### src/rtl/mem_port_arbiter_if.sv
// Bus bundle for mem_port_arbiter: fetch port, data port and the shared memory port.
// Requests are level-held until their one-cycle ACK; a memory access ends on the edge with M_RDY=1.
interface mem_port_arbiter_if;
    logic        I_REQ;
    logic [31:0] I_ADDR;
    logic [31:0] I_RDATA;
    logic        I_ACK;
    logic        D_RD;
    logic        D_WR;
    logic [31:0] D_ADDR;
    logic [31:0] D_WDATA;
    logic [2:0]  D_LEN;
    logic [31:0] D_RDATA;
    logic        D_ACK;
    logic [31:0] M_ADDR;
    logic [31:0] M_WDATA;
    logic [3:0]  M_BE;
    logic        M_CS;
    logic        M_WE;
    logic [31:0] M_RDATA;
    logic        M_RDY;
    logic        HLT;
    logic        BERR;

    modport slave (
        input  I_REQ, I_ADDR, D_RD, D_WR, D_ADDR, D_WDATA, D_LEN, M_RDATA, M_RDY,
        output I_RDATA, I_ACK, D_RDATA, D_ACK, M_ADDR, M_WDATA, M_BE, M_CS, M_WE, HLT, BERR
    );

    modport master (
        output I_REQ, I_ADDR, D_RD, D_WR, D_ADDR, D_WDATA, D_LEN, M_RDATA, M_RDY,
        input  I_RDATA, I_ACK, D_RDATA, D_ACK, M_ADDR, M_WDATA, M_BE, M_CS, M_WE, HLT, BERR
    );
endinterface

### src/rtl/mem_port_arbiter.sv
// Round-robin arbiter sharing one memory port between instruction fetch and data access,
// with byte-lane steering, access timeout and bus-error reporting.
module mem_port_arbiter #(
    parameter int TIMEOUT = 15
) (
    input  logic              CLK,
    input  logic              RES,
    mem_port_arbiter_if.slave bus,
    output logic [1:0]        o_dbg_state
);
    localparam logic [1:0] S_IDLE   = 2'd0;
    localparam logic [1:0] S_ACCESS = 2'd1;
    localparam logic [1:0] S_RESP   = 2'd2;
    localparam int CW = $clog2(TIMEOUT + 1);

    logic [1:0]    r_state;
    logic          r_gnt_d;
    logic          r_last_d;
    logic          r_we;
    logic          r_berr;
    logic [31:0]   r_addr;
    logic [31:0]   r_wdata;
    logic [31:0]   r_cap;
    logic [2:0]    r_len;
    logic [CW-1:0] r_cnt;

    logic w_i_req;
    logic w_d_req;
    logic w_pick_d;
    logic w_d_err;
    logic w_access;
    logic w_resp;
    logic w_i_ack;
    logic w_d_ack;

    assign w_i_req  = bus.I_REQ;
    assign w_d_req  = bus.D_RD | bus.D_WR;
    // On a tie the side that was not granted last wins; a lone requester always wins.
    assign w_pick_d = w_d_req & (~w_i_req | ~r_last_d);

    always_comb begin
        w_d_err = bus.D_RD & bus.D_WR;
        case (bus.D_LEN)
            3'd1:    ;
            3'd2:    if (bus.D_ADDR[0]) w_d_err = 1'b1;
            3'd4:    if (bus.D_ADDR[1:0] != 2'b00) w_d_err = 1'b1;
            default: w_d_err = 1'b1;
        endcase
    end

    always_ff @(posedge CLK or negedge RES) begin
        if (!RES) begin
            r_state  <= S_IDLE;
            r_gnt_d  <= 1'b0;
            r_last_d <= 1'b0;
            r_we     <= 1'b0;
            r_berr   <= 1'b0;
            r_addr   <= '0;
            r_wdata  <= '0;
            r_cap    <= '0;
            r_len    <= '0;
            r_cnt    <= '0;
        end else begin
            case (r_state)
                S_IDLE: begin
                    if (w_i_req | w_d_req) begin
                        r_gnt_d  <= w_pick_d;
                        r_last_d <= w_pick_d;
                        r_cnt    <= '0;
                        if (w_pick_d) begin
                            r_addr  <= bus.D_ADDR;
                            r_wdata <= bus.D_WDATA;
                            r_len   <= bus.D_LEN;
                            r_we    <= bus.D_WR & ~bus.D_RD;
                            // Malformed data requests never touch memory.
                            if (w_d_err) begin
                                r_state <= S_RESP;
                                r_berr  <= 1'b1;
                                r_cap   <= '0;
                            end else begin
                                r_state <= S_ACCESS;
                            end
                        end else begin
                            r_addr  <= bus.I_ADDR;
                            r_len   <= 3'd4;
                            r_we    <= 1'b0;
                            r_state <= S_ACCESS;
                        end
                    end
                end
                S_ACCESS: begin
                    if (bus.M_RDY) begin
                        r_cap   <= bus.M_RDATA;
                        r_state <= S_RESP;
                    end else if (r_cnt == CW'(TIMEOUT - 1)) begin
                        r_cap   <= '0;
                        r_berr  <= 1'b1;
                        r_state <= S_RESP;
                    end else begin
                        r_cnt <= r_cnt + 1'b1;
                    end
                end
                S_RESP: begin
                    r_berr  <= 1'b0;
                    r_state <= S_IDLE;
                end
                default: r_state <= S_IDLE;
            endcase
        end
    end

    assign w_access = (r_state == S_ACCESS);
    assign w_resp   = (r_state == S_RESP);
    assign w_i_ack  = w_resp & ~r_gnt_d;
    assign w_d_ack  = w_resp & r_gnt_d;

    always_comb begin
        bus.M_BE    = 4'b0000;
        bus.M_WDATA = '0;
        if (w_access) begin
            case (r_len)
                3'd1:    bus.M_WDATA = {4{r_wdata[7:0]}};
                3'd2:    bus.M_WDATA = {2{r_wdata[15:0]}};
                default: bus.M_WDATA = r_wdata;
            endcase
            if (!r_we) begin
                bus.M_BE = 4'b1111;
            end else begin
                case (r_len)
                    3'd1:    bus.M_BE = 4'b0001 << r_addr[1:0];
                    3'd2:    bus.M_BE = 4'b0011 << {r_addr[1], 1'b0};
                    default: bus.M_BE = 4'b1111;
                endcase
            end
        end
    end

    assign bus.M_CS    = w_access;
    assign bus.M_WE    = w_access & r_we;
    assign bus.M_ADDR  = w_access ? {r_addr[31:2], 2'b00} : 32'h0;
    assign bus.I_ACK   = w_i_ack;
    assign bus.D_ACK   = w_d_ack;
    assign bus.BERR    = w_resp & r_berr;
    assign bus.I_RDATA = r_cap;
    assign bus.D_RDATA = r_cap >> {r_addr[1:0], 3'b000};
    assign bus.HLT     = (w_i_req & ~w_i_ack) | (w_d_req & ~w_d_ack);
    assign o_dbg_state = r_state;
endmodule

### src/flat_wrapper.sv
// flat-port wrapper written by rule: the top's interface ports become plain ports
module mem_port_arbiter_flat 
#(
    parameter int TIMEOUT = 15
)
  (CLK, RES, o_dbg_state, bus_I_REQ, bus_I_ADDR, bus_D_RD, bus_D_WR, bus_D_ADDR, bus_D_WDATA, bus_D_LEN, bus_M_RDATA, bus_M_RDY, bus_I_RDATA, bus_I_ACK, bus_D_RDATA, bus_D_ACK, bus_M_ADDR, bus_M_WDATA, bus_M_BE, bus_M_CS, bus_M_WE, bus_HLT, bus_BERR);
  mem_port_arbiter_if bus_i ();
  input  logic CLK;
  input  logic RES;
  output logic [1:0] o_dbg_state;
  input wire logic [$bits(bus_i.I_REQ)-1:0] bus_I_REQ;
  input wire logic [$bits(bus_i.I_ADDR)-1:0] bus_I_ADDR;
  input wire logic [$bits(bus_i.D_RD)-1:0] bus_D_RD;
  input wire logic [$bits(bus_i.D_WR)-1:0] bus_D_WR;
  input wire logic [$bits(bus_i.D_ADDR)-1:0] bus_D_ADDR;
  input wire logic [$bits(bus_i.D_WDATA)-1:0] bus_D_WDATA;
  input wire logic [$bits(bus_i.D_LEN)-1:0] bus_D_LEN;
  input wire logic [$bits(bus_i.M_RDATA)-1:0] bus_M_RDATA;
  input wire logic [$bits(bus_i.M_RDY)-1:0] bus_M_RDY;
  output wire logic [$bits(bus_i.I_RDATA)-1:0] bus_I_RDATA;
  output wire logic [$bits(bus_i.I_ACK)-1:0] bus_I_ACK;
  output wire logic [$bits(bus_i.D_RDATA)-1:0] bus_D_RDATA;
  output wire logic [$bits(bus_i.D_ACK)-1:0] bus_D_ACK;
  output wire logic [$bits(bus_i.M_ADDR)-1:0] bus_M_ADDR;
  output wire logic [$bits(bus_i.M_WDATA)-1:0] bus_M_WDATA;
  output wire logic [$bits(bus_i.M_BE)-1:0] bus_M_BE;
  output wire logic [$bits(bus_i.M_CS)-1:0] bus_M_CS;
  output wire logic [$bits(bus_i.M_WE)-1:0] bus_M_WE;
  output wire logic [$bits(bus_i.HLT)-1:0] bus_HLT;
  output wire logic [$bits(bus_i.BERR)-1:0] bus_BERR;
  assign bus_i.I_REQ = bus_I_REQ;
  assign bus_i.I_ADDR = bus_I_ADDR;
  assign bus_i.D_RD = bus_D_RD;
  assign bus_i.D_WR = bus_D_WR;
  assign bus_i.D_ADDR = bus_D_ADDR;
  assign bus_i.D_WDATA = bus_D_WDATA;
  assign bus_i.D_LEN = bus_D_LEN;
  assign bus_i.M_RDATA = bus_M_RDATA;
  assign bus_i.M_RDY = bus_M_RDY;
  assign bus_I_RDATA = bus_i.I_RDATA;
  assign bus_I_ACK = bus_i.I_ACK;
  assign bus_D_RDATA = bus_i.D_RDATA;
  assign bus_D_ACK = bus_i.D_ACK;
  assign bus_M_ADDR = bus_i.M_ADDR;
  assign bus_M_WDATA = bus_i.M_WDATA;
  assign bus_M_BE = bus_i.M_BE;
  assign bus_M_CS = bus_i.M_CS;
  assign bus_M_WE = bus_i.M_WE;
  assign bus_HLT = bus_i.HLT;
  assign bus_BERR = bus_i.BERR;
  mem_port_arbiter #(.TIMEOUT(TIMEOUT)) u_core (.CLK(CLK), .RES(RES), .bus(bus_i), .o_dbg_state(o_dbg_state));
endmodule
### config.mk
export PLATFORM = ihp-sg13g2
export DESIGN_NAME = mem_port_arbiter_flat
export DESIGN_NICKNAME = d
export VERILOG_FILES = /design/src/rtl/mem_port_arbiter_if.sv /design/src/rtl/mem_port_arbiter.sv /design/src/flat_wrapper.sv
export SDC_FILE = /design/constraint.sdc
export NUM_CORES = 1
export LEC_CHECK = 0
export ABC_AREA = 1
export BUFFER_PORTS_ARGS = -buffer_cell sg13g2_buf_2
export CAP_MARGIN = 25
export CORE_MARGIN = 20
export CORE_UTILIZATION = 50
export CTS_CLUSTER_DIAMETER = 50
export DETAILED_ROUTE_END_ITERATION = 10
export PLACE_DENSITY = 0.82
export SYNTH_ARGS = -nofsm -noshare
export SYNTH_HDL_FRONTEND = slang
export SYNTH_SLANG_ARGS = --single-unit
### constraint.sdc
create_clock -name CLK -period 1.08 [get_ports CLK]
set_clock_uncertainty 0.05 [all_clocks]
set_input_delay 0.054 -clock CLK [delete_from_list [all_inputs] [get_ports CLK]]
set_output_delay 0.054 -clock CLK [all_outputs]
set_load 0.02 [all_outputs]
After elaboration in Yosys (flattened, before gate mapping). Index checks and enable logic that the tools add are counted.

Flip-flop bits (word level): 108. Bits in latches: 0. RAM bits: 0. ROM bits: 0. Input bits: 137. Output and inout bits: 140. Logic and storage cells: 90. Memories: 0.

Add/subtract/negate cells: 1. Multiply operators: 0. Divide/modulo/power cells: 0. $lt $le $gt $ge: 0. Equality and inequality tests: 15. Shift operators: 3. Multiplexer cells: 34. Bitwise operators: 18. Reductions and logical operators: 10.

Operators with widths (number): $mux W32 (8); $pmux W32 S2 (2); $shr A32 B5 Y32 (1); $mux W4 (5); $pmux W4 S2 (2); $mux W2 (5); $and A1 B1 Y1 (9); $mux W1 (8); $eq A3 B1 Y1 const B (2); $eq A3 B2 Y1 const B (2); $ne A2 B1 Y1 const B (3); $ne A2 B2 Y1 const B (3); $pmux W1 S3 (2); $reduce_and A6 Y1 (1); $not A1 Y1 (5); $reduce_and A5 Y1 (1); $add A4 B1 Y4 const B (1); $eq A4 B4 Y1 const B (1); $or A1 B1 Y1 (4); $pmux W2 S2 (1); $reduce_and A2 Y1 (2); $reduce_and A4 Y1 (1); $reduce_bool A2 Y1 (2); $shl A1 B2 Y4 const A (1); other kinds (9) (9).

Logic depth before layout (Yosys ltp). Gate-level depths: netlist of the first run.

Depth in word-level cells: 7. Depth in mapped cells: 11. Depth with buffers taken out: 10.

Worst setup path after synthesis of the first run. No wires, ideal clock.

Path kind: register to register. From: reg u_core.r_state[1], in the netlist u_core.o_dbg_state[1]. To: reg u_core.r_wdata[10]. Library setup time: 0.122 ns. Data arrival time: 0.908 ns. Path slack: 0.001 ns. Cell stages (with the launch flop): 8. Period minus slack after synthesis: 1.079 ns. Cell sequence: dfrbpq_1 > buf_8 > nor2_2 > inv_1 > nor2_1 > buf_2 > buf_4 > mux2_1.

Cells in the longest elaborated chain, start to end: 2.

Ends and longest elaborated chain: from (decl) (RTL line mem_port_arbiter.sv:16) `logic [1:0] r_state;`; from (signal assigned) (RTL line mem_port_arbiter.sv:53) `r_state <= S_IDLE;`; from (signal assigned) (RTL line mem_port_arbiter.sv:77) `r_state <= S_RESP;`; from (signal assigned) (RTL line mem_port_arbiter.sv:81) `r_state <= S_ACCESS;`; $logic_not A2 Y1 (RTL line mem_port_arbiter.sv:64) `case (r_state)`; $reduce_and A3 Y1 (no source line); to (signal assigned) (RTL line mem_port_arbiter.sv:72) `r_wdata <= bus.D_WDATA;`; to (decl) (RTL line mem_port_arbiter.sv:22) `logic [31:0] r_wdata;`.

Every way passes these cells. A chain may end at the register's enable or synchronous reset.

Worst setup path in the final report of the first run.
From: reg u_core.r_state[0], in the netlist u_core.o_dbg_state[0]. To: out bus_M_WDATA[21].

Cells in the longest elaborated chain, start to end: 2.

Ends and longest elaborated chain: $eq A2 B1 Y1 (RTL line mem_port_arbiter.sv:112) `assign w_access = (r_state == S_ACCESS);`; $mux W32 (RTL line mem_port_arbiter.sv:120) `if (w_access) begin`; to (decl) (RTL line flat_wrapper.sv:25) `output wire logic [$bits(bus_i.M_WDATA)-1:0] bus_M_WDATA;`.

Every way passes these cells.

==> results of run 1 <==
## sequential cells by signal, summed over array words and instances (netlist names)
name / flops
u_core.bus.I_RDATA: 32
u_core.r_addr: 32
u_core.r_wdata: 32
u_core.r_cnt: 4
u_core.r_len: 3
u_core.o_dbg_state: 2
u_core.r_berr: 1
u_core.r_gnt_d: 1
u_core.r_we: 1
## metal layers
layer	wire length (um)	up-vias	track usage
Metal1	-	3510	-
Metal2	24800	4306	0.409
Metal3	18800	1139	0.196
Metal4	9810	27	0.0287
Metal5	84	-	0.00279
## worst register-to-register path, delay by kind of cell, from the launching register on
family / cells / stage delay (ns)
and+or+nand+nor: 8 / 0.61
DFF: 1 / 0.20
buffers and inverters: 5 / 0.39
## logic make-up (layout without fill, tap and decap cells)
family,Yosys count,in the layout
multiplexers,24,24
buffers and inverters,114,666
other,1,2
flip-flops,108,108
AO/OA/AOI/OAI,161,161
AND/OR/NAND/NOR,305,305
## metrics by stage
| stage | setup TNS [ns] | utilization | area [um2] | instances |
|---|---|---|---|---|
| floorplan | 0 | - | 10500 | 714 |
| global route | -38.89 | 0.967 | 19500 | 1266 |
| CTS | -12.52 | 0.866 | 17500 | 1248 |
| finish | -29.84 | 0.967 | 19500 | 1266 |
| global placement | -0.0113 | 0.677 | 13700 | 1057 |
| detailed placement | -0.194 | 0.677 | 13700 | 1057 |
## layout make-up
| cell class | instances | area [um2] |
|---|---|---|
| Timing Repair Buffer | 576 | 7930 |
| Sequential cell | 108 | 5300 |
| Multi-Input combinational cell | 490 | 5060 |
| Clock buffer | 17 | 749 |
| Fill cell | 237 | 664 |
| Inverter | 69 | 464 |
| Clock inverter | 4 | 21.8 |
| Tie cell | 2 | 14.5 |
## placed cells by master, fill, tap and decap left out, drive strengths merged
| cell | netlist | layout |
|---|---|---|
| mux2 | 24 | 24 |
| a22oi | 49 | 49 |
| nand4 | 1 | 1 |
| dlygate4sd3 | 0 | 134 |
| buf | 45 | 459 |
| dfrbpq | 108 | 108 |
| o21ai | 42 | 42 |
| nand2b | 12 | 12 |
| tielo | 1 | 2 |
| a21oi | 70 | 70 |
| inv | 69 | 73 |
| nor2b | 9 | 9 |
| nor2 | 69 | 69 |
| nor3 | 1 | 1 |
| nand3 | 12 | 12 |
| nand2 | 201 | 201 |
## path summary, 6_finish.rpt
| kind | to | slack (ns) | cells after the start |
|---|---|---|---|
| setup / recovery | bus_M_WDATA[21] | -0.33 | 8 |
| hold / removal | u_core.bus.I_RDATA[17] | 0.09 | 2 |
| setup reg to reg | u_core.bus.I_RDATA[22] | -0.29 | 13 |
| hold reg to reg | u_core.r_len[0] | 0.28 | 2 |
| max in group asynchronous | u_core.r_wdata[5] | 0.53 | 3 |
| min in group CLK | u_core.bus.I_RDATA[8] | 0.11 | 6 |
## what timing repair did
action	CTS	global route
resized for setup	102	264
endpoints found under the setup margin	153	206
endpoints found under the hold margin	100	0
pin swaps	20	52
hold buffers	134	0
setup buffers	44	30
## power by group through the flow
stage | Sequential, W | Clock [W] | Combinational [W]
3_3_place_gp | 0.00864 | 0 | 0.00749
6_report | 0.00900 | 0.00355 | 0.0133
2_1_floorplan | 0.00868 | 0 | 0.00441
4_1_cts | 0.00868 | 0.00339 | 0.00906
3_5_place_dp | 0.00868 | 0 | 0.00760
5_1_grt | 0.00910 | 0.00366 | 0.0138
==> flow_metrics.tcl, run 1 <==
set metrics [dict create \
    irDropWorstVdd_v 0.0255 \
    power_switching_w 0.00931 \
    synth-seq-cells 108 \
    std_cell_rows 37 \
    drt-wirelength-per-cell_um 42.2 \
    synth_common_cells "nand2_1 (197), dfrbpq_1 (108), inv_1 (65)" \
    synth_comb_area_leader "simple AND/OR/NAND/NOR gates" \
    via_per_inst 7.09 \
    clock-sinks 108 \
    p_sw_frac 0.360 \
    drt-initial-drc-count 1324 \
    yosysWarnings 1 \
    cts_buffers 17 \
    maxCapViolCount 0 \
    syn_area_um2 10500 \
    grt_pass1_wl_mm 57.2 \
    yosysMostFrequentCell "nand2_1" \
    wl_mm 53.4 \
    min_period_ns 1.41 \
    clockBufferDepth 2 \
    power_density_nw_per_um2 1320 \
    setup_ws_ns -0.328 \
    final_net_count 1401 \
    leakage_nw 356 \
    synth_cells 713 \
    rsz0062_at_grt "yes" \
    worstSetupStartpoint "u_core.o_dbg_state[0]" \
    required_ns 0.98 \
    slowest_stage "dfrbpq_2" \
    cpLargestDelayFamily "buffers and inverters" \
    power.total_w 0.0258 \
    synthDominantCellAreaShare 0.503 \
    pwr-share-seq 0.349 \
    synthSimpleGateAreaFrac 0.220 \
    yosysTopAreaCell "dfrbpq_1" \
    setup_viol 196 \
    htreeDepth 4 \
    cp_cell_sequence "inv_2, nor2_2, buf_8, buf_16, buf_2, o21ai_1, a21oi_1, buf_2" \
    ant_nets 0 \
    hold_violations 0 \
    clk_latency_ns 0.30 \
    route.detailed.drc 0 \
    tapCellCount 0 \
    min_path_type "primary input to async pin" \
    fp.dieH_um 185 \
    critPathMaxStageDelay_ns 0.20 \
    ios 277 \
    initial_core_util 0.521 \
    seq_area_frac_synth 0.503 \
    synth_area_leaders "dfrbpq_1 (50%), nand2_1 (14%), a21oi_1 (5.3%)" \
    diodes 0 \
    globalRouteTotalUtil 0.152 \
    crit_fanout 8 \
    fin_crit_sh 1.30 \
    yosysUniqueCellTypes 23 \
    hold_slack_ns 0.0911 \
    intPower_w 0.0165 \
    avgSynthCellArea_um2 14.8 \
    area_growth_pct 85.6 \
    crit_top_cell "buf_2" \
    drv_fanout 1 \
    grt_max_degree 17 \
    dp_hpwl_mm 24.6 \
    synthXorXnorAreaFrac 0 \
    dieArea_um2 34300 \
    portBuffers 274 \
    violations "max-fanout violations, negative setup slack" \
    dr_total_vias 8982 \
    crit_buf_inv 5 \
    maxSlewHeadroom 0.892 \
    worstSetupPathType "register to primary output" \
    synth_compound_gate_area_share 0.151 \
    p_clk_frac 0.137 \
    drive_gt1_frac 0.478 \
    max_freq_mhz 710 \
    firstDrtPassIters 5 \
    r2r_start "u_core.o_dbg_state[0]" \
    grt_pass1_vias 7441 \
    arrival_ns 1.30 \
    cts-root-buf "buf_8" \
    combPwrFrac 0.514 \
    antenna_found_initial 0 \
    dp_slack_ns -0.0207 \
    grt-ovfl-total 0 \
    drv_slew 0 \
    clkTransAtPathRegs_ns 0.03 \
    synth_ff_type "dfrbpq_1" \
    worstMarginPinSlew_ns 0.272 \
    gp_congestion 0.627 \
    cts_tree "built" \
    synth.area.mux_share 0.0414 \
    cp-start-kind "register" \
    die_x_um 185 \
    status "complete, but fails checks" \
    core_area_um2 20200 \
    endpoint_kind "primary output" \
]
(Power assumes the default switching activity.)
==> run 2, diff against run 1 <==
--- a/config.mk
+++ b/config.mk
@@ -8,11 +8,11 @@
 export ABC_AREA = 1
 export BUFFER_PORTS_ARGS = -buffer_cell sg13g2_buf_2
 export CAP_MARGIN = 25
-export CORE_MARGIN = 20
+export CORE_MARGIN = 35
 export CORE_UTILIZATION = 50
 export CTS_CLUSTER_DIAMETER = 50
 export DETAILED_ROUTE_END_ITERATION = 10
-export PLACE_DENSITY = 0.82
+export PLACE_DENSITY_LB_ADDON = 0.2
 export SYNTH_ARGS = -nofsm -noshare
 export SYNTH_HDL_FRONTEND = slang
 export SYNTH_SLANG_ARGS = --single-unit
==> run 2 against run 1 <==
The flow now stops in global routing (5_1_grt). Area after synthesis stayed put. Synthesized cell count stayed put.
==> flow_metrics.tcl, run 2 <==
set metrics [dict create \
    dp_hpwl_mm 28.6 \
    yosysUniqueCellTypes 23 \
    synth_ff_type "dfrbpq_1" \
    cts_buffers 17 \
    gp_congestion 0.608 \
    avgSynthCellArea_um2 14.8 \
    synth-seq-cells 108 \
    error "[ERROR DPL-0033] detailed placement checks failed during check placement." \
    worst-ep-kind "output port" \
    std_cell_rows 37 \
    synth_common_cells "nand2_1 (197), dfrbpq_1 (108), inv_1 (65)" \
    postGrtWorstEndpoint "bus_M_WDATA[19]" \
    synth_compound_gate_area_share 0.151 \
    lastStage "global routing (5_1_grt)" \
    portBuffers 274 \
    syn_area_um2 10500 \
    synthXorXnorAreaFrac 0 \
    cts-root-buf "buf_8" \
    ios 277 \
    clockBufferDepth 2 \
    seq_area_frac_synth 0.503 \
    yosysTopAreaCell "dfrbpq_1" \
    yosysWarnings 1 \
    synth.area.mux_share 0.0414 \
    synth_cells 713 \
    synth_area_leaders "dfrbpq_1 (50%), nand2_1 (14%), a21oi_1 (5.3%)" \
    initial_core_util 0.519 \
    synth_comb_area_leader "simple AND/OR/NAND/NOR gates" \
    dp_slack_ns -0.106 \
    synthDominantCellAreaShare 0.503 \
    htreeDepth 4 \
    synthSimpleGateAreaFrac 0.220 \
    fp.dieH_um 215 \
    yosysMostFrequentCell "nand2_1" \
    grt_max_degree 17 \
    status "aborted with a tool error" \
    clock-sinks 108 \
    antenna_found_initial 0 \
    die_x_um 215 \
]
==> run 2: cell counts after synthesis <==
No cell type changed its count.
==> run 2: per-stage QoR <==
stage / utilization / area [um2] / setup TNS (ns) / std cells
after floorplan: - / 10500 / 0 / 714
after global placement: 0.680 / 13800 / -0.195 / 1065
after detailed placement: 0.680 / 13800 / -2.30 / 1067
after CTS: 0.862 / 17500 / -11.93 / 1238
==> run 2: what timing repair did <==
item | in CTS
setup buffers | 16
setup endpoints to repair | 166
resized for setup | 103
pin swaps | 10
hold endpoints to repair | 102
hold buffers | 134
==> run 2: logic make-up after synthesis <==
| group | count (synthesis) |
|---|---|
| and+or+nand+nor | 305 |
| AOI/OAI and AO/OA | 161 |
| buffers and inverters | 114 |
| DFF | 108 |
| muxes | 24 |
| other | 1 |
==> run 3, diff against run 2 <==
--- a/config.mk
+++ b/config.mk
@@ -9,10 +9,9 @@
 export BUFFER_PORTS_ARGS = -buffer_cell sg13g2_buf_2
 export CAP_MARGIN = 25
 export CORE_MARGIN = 35
-export CORE_UTILIZATION = 50
-export CTS_CLUSTER_DIAMETER = 50
+export CORE_UTILIZATION = 35
 export DETAILED_ROUTE_END_ITERATION = 10
-export PLACE_DENSITY_LB_ADDON = 0.2
+export PLACE_DENSITY_LB_ADDON = 0.15
 export SYNTH_ARGS = -nofsm -noshare
 export SYNTH_HDL_FRONTEND = slang
 export SYNTH_SLANG_ARGS = --single-unit
==> run 3 against run 2 <==
The flow now finishes, with violations (max-fanout violations, negative setup slack).
==> flow_metrics.tcl, run 3 (same netlist as run 1, synthesis figures left out) <==
set metrics [dict create \
    globalRouteTotalUtil 0.0857 \
    cpLargestDelayFamily "buffers and inverters" \
    gp_congestion 0.601 \
    grt-ovfl-total 0 \
    final_net_count 1387 \
    required_ns 0.98 \
    antenna_found_initial 0 \
    hold_violations 0 \
    dp_slack_ns -0.0192 \
    via_per_inst 5.62 \
    fp.dieH_um 243 \
    area_growth_pct 84.8 \
    post-route-util 0.660 \
    violations "max-fanout violations, negative setup slack" \
    worstSetupPathType "register to primary output" \
    ios 277 \
    irDropWorstVdd_v 0.0201 \
    drive_gt1_frac 0.459 \
    worstMarginPinSlew_ns 0.231 \
    tapCellCount 0 \
    crit_fanout 8 \
    maxCapViolCount 0 \
    cp-start-kind "register" \
    max_freq_mhz 775 \
    critPathMaxStageDelay_ns 0.19 \
    dp_hpwl_mm 29.7 \
    drv_fanout 1 \
    clockBufferDepth 2 \
    grt_max_degree 17 \
    grt_pass1_vias 7002 \
    n_fill_cell 1388 \
    cp_cell_sequence "nor3_2, inv_2, nand2_2, buf_8, buf_16, o21ai_1, a21oi_1, buf_2" \
    diodes 0 \
    initial_core_util 0.357 \
    cts-root-buf "buf_8" \
    drv_slew 0 \
    clock-sinks 108 \
    power.total_w 0.0241 \
    status "complete, but fails checks" \
    dieArea_um2 59300 \
    endpoint_kind "primary output" \
    min_period_ns 1.29 \
    drt-wirelength-per-cell_um 33.2 \
    grt_pass1_wl_mm 55.6 \
    dr_total_vias 7030 \
    maxSlewHeadroom 0.908 \
    crit_buf_inv 4 \
    drt-initial-drc-count 520 \
    core_area_um2 29500 \
    wl_mm 41.5 \
    htreeDepth 4 \
    clkTransAtPathRegs_ns 0.03 \
    cts_tree "built" \
    clk_latency_ns 0.30 \
    std_cell_rows 45 \
    die_x_um 243 \
    rsz0062_at_grt "yes" \
    setup_viol 129 \
    power_density_nw_per_um2 1240 \
    slowest_stage "dfrbpq_2" \
    ant_nets 0 \
    layout_commonest_cell "buf_2" \
    route.detailed.drc 0 \
    setup_ws_ns -0.210 \
    firstDrtPassIters 5 \
    cts_buffers 17 \
    layout_common_cells "buf_2 (258), dlygate4sd3_1 (134), nand2_1 (133)" \
    portBuffers 274 \
    fin_crit_sh 1.19 \
    arrival_ns 1.19 \
    leakage_nw 861 \
    min_path_type "primary input to async pin" \
]
-- run 3: power by group --
part           switching [W]  internal, W
logic                0.00581      0.00617
registers           0.000804      0.00792
clock network        0.00118      0.00223
-- run 3: through the flow --
step | std cells | TNS [ns] | instance area [um2] | hold WS, ns
floorplan | 714 | 0 | 10500 | 0.101
global route | 1252 | -24.80 | 19500 | 0.0232
CTS | 1244 | -11.28 | 18000 | 0.0275
global placement | 1054 | 0 | 13800 | 0.169
finish | 1252 | -12.69 | 19500 | 0.0338
detailed placement | 1055 | -0.0327 | 13800 | 0.175
-- run 3: final timing paths --
path | from | to | slack (ns) | depth (start not counted)
min in group CLK | bus_M_RDY | u_core.bus.I_RDATA[29] | 0.06 | 5
hold / removal | RES | u_core.bus.I_RDATA[6] | 0.03 | 2
hold reg to reg | u_core.r_berr | u_core.r_berr | 0.24 | 2
max in group asynchronous | RES | u_core.r_wdata[7] | 0.43 | 4
setup / recovery | u_core.r_len[0] | bus_M_WDATA[19] | -0.21 | 8
setup reg to reg | u_core.o_dbg_state[0] | u_core.bus.I_RDATA[5] | -0.11 | 12
-- run 3: routing by layer --
metal   up-vias  wire [um]  part of all wire  GRT usage
Metal1     3479          -                 -          -
Metal3      221      17200              0.42      0.130
Metal2     3330      22500              0.54      0.217
Metal5        -          0                 0          0
Metal4        0       1800             0.043    0.00506
-- run 3: final cells by class --
type	instances	area, um2	area share
repair buffers	562	7940	0.408
clock inverters	4	21.8	0.00112
inverters	69	470	0.0241
clock buffers	17	749	0.0385
multi-input cells	490	4960	0.255
tie cells	2	14.5	0.000746
flip-flops and latches	108	5300	0.272
-- run 3: repair_timing --
item / 4_1_cts / 5_1_grt
setup buffers: 37 / 21
pin swaps: 31 / 54
setup endpoints to repair: 117 / 183
hold endpoints to repair: 100 / 0
gates resized for setup: 158 / 192
hold buffers: 134 / 0
